--- src/rtl/wb_regfile_stage.sv ---
// wb_regfile_stage
// Write-back end of the MEM/WB pipeline register. It selects the write-back
// value, commits it to the integer register file (x0 is hardwired to zero),
// serves two decode read ports with optional same-cycle write-through bypass,
// and keeps the retired-instruction counter.
//
// Ports:
//   clk_I                       clock, all state changes on the rising edge
//   reset_I                     asynchronous active-low reset
//   enable_I                    WB advance qualifier, shared with MEM/WB
//   memReadData_I               extended load data
//   aluResult_I                 ALU result
//   reg_W_EN_I                  register write request
//   destRegWriteSel_I           write-back source select
//                               (00 alu, 01 mem, 10 pc+4, 11 imm)
//   currInstructionAddrPlus4_I  link value
//   imm_I                       immediate (LUI)
//   rdAddr_I                    destination register
//   opCode_I                    opcode, 7'h00 marks a bubble
//   rs1Addr_I / rs2Addr_I       read port addresses
//   rs1Data_O / rs2Data_O       read port data (combinational)
//   wbData_O                    selected write-back value, forwarded to EX
//   wbWriteActive_O             a commit happens at the next rising edge
//   instret_O                   retired-instruction count
module wb_regfile_stage #(
  parameter int XLEN      = 32,
  parameter int NUM_REGS  = 32,
  parameter bit BYPASS_EN = 1'b1,
  parameter int CNT_W     = 64
) (
  input  logic             clk_I,
  input  logic             reset_I,
  input  logic             enable_I,
  input  logic [XLEN-1:0]  memReadData_I,
  input  logic [XLEN-1:0]  aluResult_I,
  input  logic             reg_W_EN_I,
  input  logic [1:0]       destRegWriteSel_I,
  input  logic [XLEN-1:0]  currInstructionAddrPlus4_I,
  input  logic [XLEN-1:0]  imm_I,
  input  logic [4:0]       rdAddr_I,
  input  logic [6:0]       opCode_I,
  input  logic [4:0]       rs1Addr_I,
  input  logic [4:0]       rs2Addr_I,
  output logic [XLEN-1:0]  rs1Data_O,
  output logic [XLEN-1:0]  rs2Data_O,
  output logic [XLEN-1:0]  wbData_O,
  output logic             wbWriteActive_O,
  output logic [CNT_W-1:0] instret_O
);

  logic [XLEN-1:0]  regs_q [NUM_REGS];
  logic [XLEN-1:0]  regs_d [NUM_REGS];
  logic [CNT_W-1:0] instret_q;
  logic [CNT_W-1:0] instret_d;
  logic             write_active;
  logic             retire;

  // Write-back source mux.
  always_comb begin
    wbData_O = aluResult_I;
    case (destRegWriteSel_I)
      2'b00:   wbData_O = aluResult_I;
      2'b01:   wbData_O = memReadData_I;
      2'b10:   wbData_O = currInstructionAddrPlus4_I;
      2'b11:   wbData_O = imm_I;
      default: wbData_O = aluResult_I;
    endcase
  end

  // x0 writes never become active, so x0 storage stays zero; rd beyond the
  // implemented register count is also ignored.
  assign write_active    = reg_W_EN_I & enable_I & (rdAddr_I != 5'd0) &
                           (int'(rdAddr_I) < NUM_REGS);
  assign wbWriteActive_O = write_active;
  assign retire          = enable_I & (opCode_I != 7'h00);

  // Read port: zero for x0, bypass the in-flight write if enabled, else storage.
  function automatic logic [XLEN-1:0] read_port(input logic [4:0] addr);
    logic [XLEN-1:0] val;
    val = '0;
    if (addr == 5'd0 || int'(addr) >= NUM_REGS) begin
      val = '0;
    end else if (BYPASS_EN && write_active && (addr == rdAddr_I)) begin
      val = wbData_O;
    end else begin
      val = regs_q[addr];
    end
    return val;
  endfunction

  always_comb begin
    rs1Data_O = read_port(rs1Addr_I);
    rs2Data_O = read_port(rs2Addr_I);
  end

  always_comb begin
    for (int i = 0; i < NUM_REGS; i++) begin
      regs_d[i] = regs_q[i];
    end
    if (write_active) begin
      regs_d[rdAddr_I] = wbData_O;
    end
    instret_d = instret_q;
    if (retire) begin
      instret_d = instret_q + CNT_W'(1);   // wraps naturally
    end
  end

  always_ff @(posedge clk_I or negedge reset_I) begin
    if (!reset_I) begin
      for (int i = 0; i < NUM_REGS; i++) begin
        regs_q[i] <= '0;
      end
      instret_q <= '0;
    end else begin
      for (int i = 0; i < NUM_REGS; i++) begin
        regs_q[i] <= regs_d[i];
      end
      instret_q <= instret_d;
    end
  end

  assign instret_O = instret_q;

endmodule

--- config.mk ---
export PLATFORM = ihp-sg13g2
export DESIGN_NAME = wb_regfile_stage
export DESIGN_NICKNAME = d
export VERILOG_FILES = /design/src/rtl/wb_regfile_stage.sv
export SDC_FILE = /design/constraint.sdc
export NUM_CORES = 2
export LEC_CHECK = 0
export ABC_CLOCK_PERIOD_IN_PS = 1800
export BUFFER_PORTS_ARGS = -buffer_cell sg13g2_buf_2
export CAP_MARGIN = 20
export CORE_ASPECT_RATIO = 2
export CORE_MARGIN = 24
export CORE_UTILIZATION = 45
export DETAILED_ROUTE_END_ITERATION = 10
export PLACE_DENSITY = 0.68
export SLEW_MARGIN = 40
export SYNTH_ARGS = -nofsm -noshare
export SYNTH_HDL_FRONTEND = slang
export SYNTH_SLANG_ARGS = --single-unit
--- constraint.sdc ---
create_clock -name clk_I -period 1.8 [get_ports clk_I]
set_input_delay 0.18 -clock clk_I [delete_from_list [all_inputs] [get_ports clk_I]]
set_output_delay 0.18 -clock clk_I [all_outputs]
set_load 0.01 [all_outputs]
==> impl_metrics.csv <==
group,metric,value,unit
run_status,status,"complete, but fails checks",
run_status,violations,"fanout limit, setup timing",
detailed_routing,num_vias,52740,
layout,final_nets,6988,
placed_design,io_buffers,316,
critical_path,crit_path_end_kind,"flop",
synth,synth_simple_gate_area_share,13.74,%
die,core,0.2358,mm^2
global_routing,grt_max_degree,17,
clocking,cts_root_buf,"buf_16",
global_routing,grtUsageTotal,13.05,%
sta,hold_viol_final,0,
sta,slew_headroom,82.69,%
synth,ys_warn_count,1,
placed_design,gp_congestion,0.5590,
critical_path,timing.reg2reg.setup_slack,-0.17,ns
critical_path,rr_startpoint,"regs_q[929]$_DFFE_PN0P_",
die,die_x,393.0,um
critical_path,crit_start,"regs_q[929]$_DFFE_PN0P_",
sta,tightest_slew,0.4340,ns
layout,nFillCells,12260,
die,dieArea,0.2901,mm^2
synth,syn-mean-instance-area,19.26,um^2
sta,post-route-period-util,109.4,%
global_routing,grt_pass1_wl,423700,um
placed_design,dp_hpwl,235500,um
global_routing,grt_overflow,0,
layout,diodes,0,
power_and_ir_drop,leakage,7829,nW
hold_path,hold_start,"opCode_I[2]",
detailed_routing,avgRoutedWirePerCell,44.44,um
synth,synth_comb_area_leader,"multiplexers",
synth,synth_xor_area_share,0.9755,%
clocking,cts_tree,"done",
detailed_routing,viasPerCell,7.718,
synth,synth-seq-cells,1056,
sta,drv_fanout,1,
power_and_ir_drop,peakVddDrop,13230,uV
clocking,cts_sinks,1056,
clocking,numCtsBuffers,181,
die,ios,317,
global_routing,grt_pass1_vias,48620,
detailed_routing,drt_iter0_drc,5128,
synth,syn_area,0.1071,mm^2
hold_path,hp-class,"input pin to flop",
synth,synth_nets,5719,
job,drv_cap,0,
sta,setup_viol,2,
sta,rsz0062_at_grt,"true",
critical_path,worstSetupPathType,"flop to flop",
synth,syn_inst,5563,
critical_path,critPathArrivalTime,2.26,ns
sta,skew,0.006266,ns
layout,instances_no_fill,6834,
die,fp.dieH,738.1,um
layout,fin_util,53.74,%
layout,drive_gt1_share,21.57,%
critical_path,path_max_fanout,2,
global_routing,antenna_found_initial,2,
synth,synth_ff_type,"dfrbpq_1",
detailed_routing,drc,0,
critical_path,cp-start-kind,"flop",
die,initial_core_util,45.44,%
synth,synth_compound_area_share,11.51,%
placed_design,dp.cells,6538,
synth,synth.area.mux_share,17.99,%
critical_path,required,2.09,ns
clocking,clkTransAtPathRegs,0.02,ns
synth,ys_types,34,
die,rows,181,
sta,drv_slew,0,
clocking,clk_latency,0.42,ns
clocking,htree_levels,5,
synth,synth-seq-area-share,48.29,%
detailed_routing,drtAntennaViolNets,0,
power_and_ir_drop,p_per_area,551.3,mW/mm^2
sta,fin_ws,-0.1690,ns
layout,area_growth,18.26,%
die,taps,0,
detailed_routing,wl,303700,um
clocking,clockBufferDepth,4,
detailed_routing,first_pass_iters,5,
sta,clock.fmax,0.5079,GHz
sta,fin_crit,1.969,ns
==> critical path: stages, from the launching register on <==
cell and delay [ns]:
dfrbpq_2 0.19, buf_2 0.08, buf_1 0.06, buf_1 0.07
buf_1 0.06, buf_1 0.07, buf_1 0.06, buf_1 0.07
buf_1 0.09, buf_1 0.09, buf_1 0.07, buf_1 0.08
buf_1 0.10, buf_1 0.07, buf_1 0.07, buf_1 0.08
buf_1 0.08, buf_1 0.07, buf_1 0.06, buf_1 0.07
buf_1 0.07, buf_1 0.07, nand2_1 0.05, o21ai_1 0.04
==> cells in the mapped netlist (37+ instances only) <==
cell type | n | area (um^2)
nand4_1 | 62 | 675.0
xor2_1 | 37 | 537.1
o21ai_1 | 1107 | 10040
nand2_1 | 1266 | 9188
mux4_1 | 450 | 17150
a221oi_1 | 39 | 566.1
buf_1 | 76 | 551.6
nor2b_1 | 38 | 344.7
a22oi_1 | 86 | 933.0
buf_2 | 294 | 2667
nand2b_1 | 108 | 979.8
nor2_1 | 62 | 450.0
dfrbpq_1 | 1056 | 51730
mux2_1 | 117 | 2123
a21o_1 | 43 | 546.1
buf_4 | 263 | 3817
inv_1 | 77 | 419.1
nand3_1 | 144 | 1306
==> worst paths after layout <==
check / endpoint / cells past startpoint
worst min register to register: instret_O[63]$_DFFE_PN0P_ / 1
min in group asynchronous: regs_q[296]$_DFFE_PN0P_ / 2
worst max register to register: regs_q[929]$_DFFE_PN0P_ / 23
max in group asynchronous: regs_q[630]$_DFFE_PN0P_ / 4
worst min-delay path: instret_O[0]$_DFFE_PN0P_ / 4
worst max-delay path: regs_q[929]$_DFFE_PN0P_ / 23
==> sequential cells by signal, indices dropped and copies added (netlist names) <==
name	count
instret_O	64
regs_q	992
==> cells by family (layout without fill, tap and decap cells) <==
logic type	after synthesis	in the layout
buffers and inverters	733	2004
AOI/OAI and AO/OA	1302	1302
muxes	567	567
DFF	1056	1056
xor gates and xnor gates	72	72
and+or+nand+nor	1833	1833
==> power breakdown <==
| group | internal [W] | switching (W) |
|---|---|---|
| Sequential | 0.0366 | 0.00186 |
| Clock | 0.0150 | 0.00764 |
| Combinational | 0.00443 | 0.00438 |
| Total | 0.0560 | 0.0139 |
==> repair_timing <==
item	4_1_cts	5_1_grt
setup endpoints to repair	43	64
pin swaps	44	123
hold buffers	0	1
hold endpoints to repair	0	1
setup buffers	21	99
gates resized for setup	128	325
cloned	0	0
==> cell usage in the layout (no fill, tap or decap), drive strengths merged, types with 39 or more instances in the layout <==
master and instances:
buf 1926, nand2 1266, o21ai 1107, dfrbpq 1056, mux4 450, nand3 144, mux2 117, nand2b 108
a22oi 86, inv 77, nor2 63, nand4 62, nor3 54, a21o 43, a221oi 39
==> metrics by stage <==
| stage | total power (W) | TNS (ns) | hold WS (ns) | area (um^2) | setup WS [ns] |
|---|---|---|---|---|---|
| after floorplan | 0.04324 | 0 | 0.2717 | 107100 | 0.3423 |
| after global placement | 0.04637 | -1.539 | 0.2673 | 116000 | -0.1380 |
| after detailed placement | 0.04669 | -1.925 | 0.2661 | 116000 | -0.2250 |
| after CTS | 0.06911 | -0.5158 | 0.02253 | 125000 | -0.1073 |
| after global routing | 0.07147 | -2.921 | 0.03494 | 126700 | -0.2445 |
| final | 0.06985 | -0.2403 | 0.1638 | 126700 | -0.1690 |
==> final cells by class <==
cell class | count | area [um^2] | area share [%]
clock buffer | 185 | 8392 | 6.623
inverter | 77 | 430.0 | 0.3394
multi-input combinational | 3774 | 47810 | 37.74
sequential | 1056 | 52270 | 41.26
timing repair buffer | 1742 | 17800 | 14.04
==> metal layers <==
layer	wire length, um	share of wire [%]	track usage, %	up-vias
Metal3	120200	40	18.49	3260
Metal2	146700	48	32.61	25750
Metal5	590	0.19	0.004691	-
Metal4	36170	12	2.696	76
Metal1	-	-	-	23660
Power figures use the tool's default switching activity.
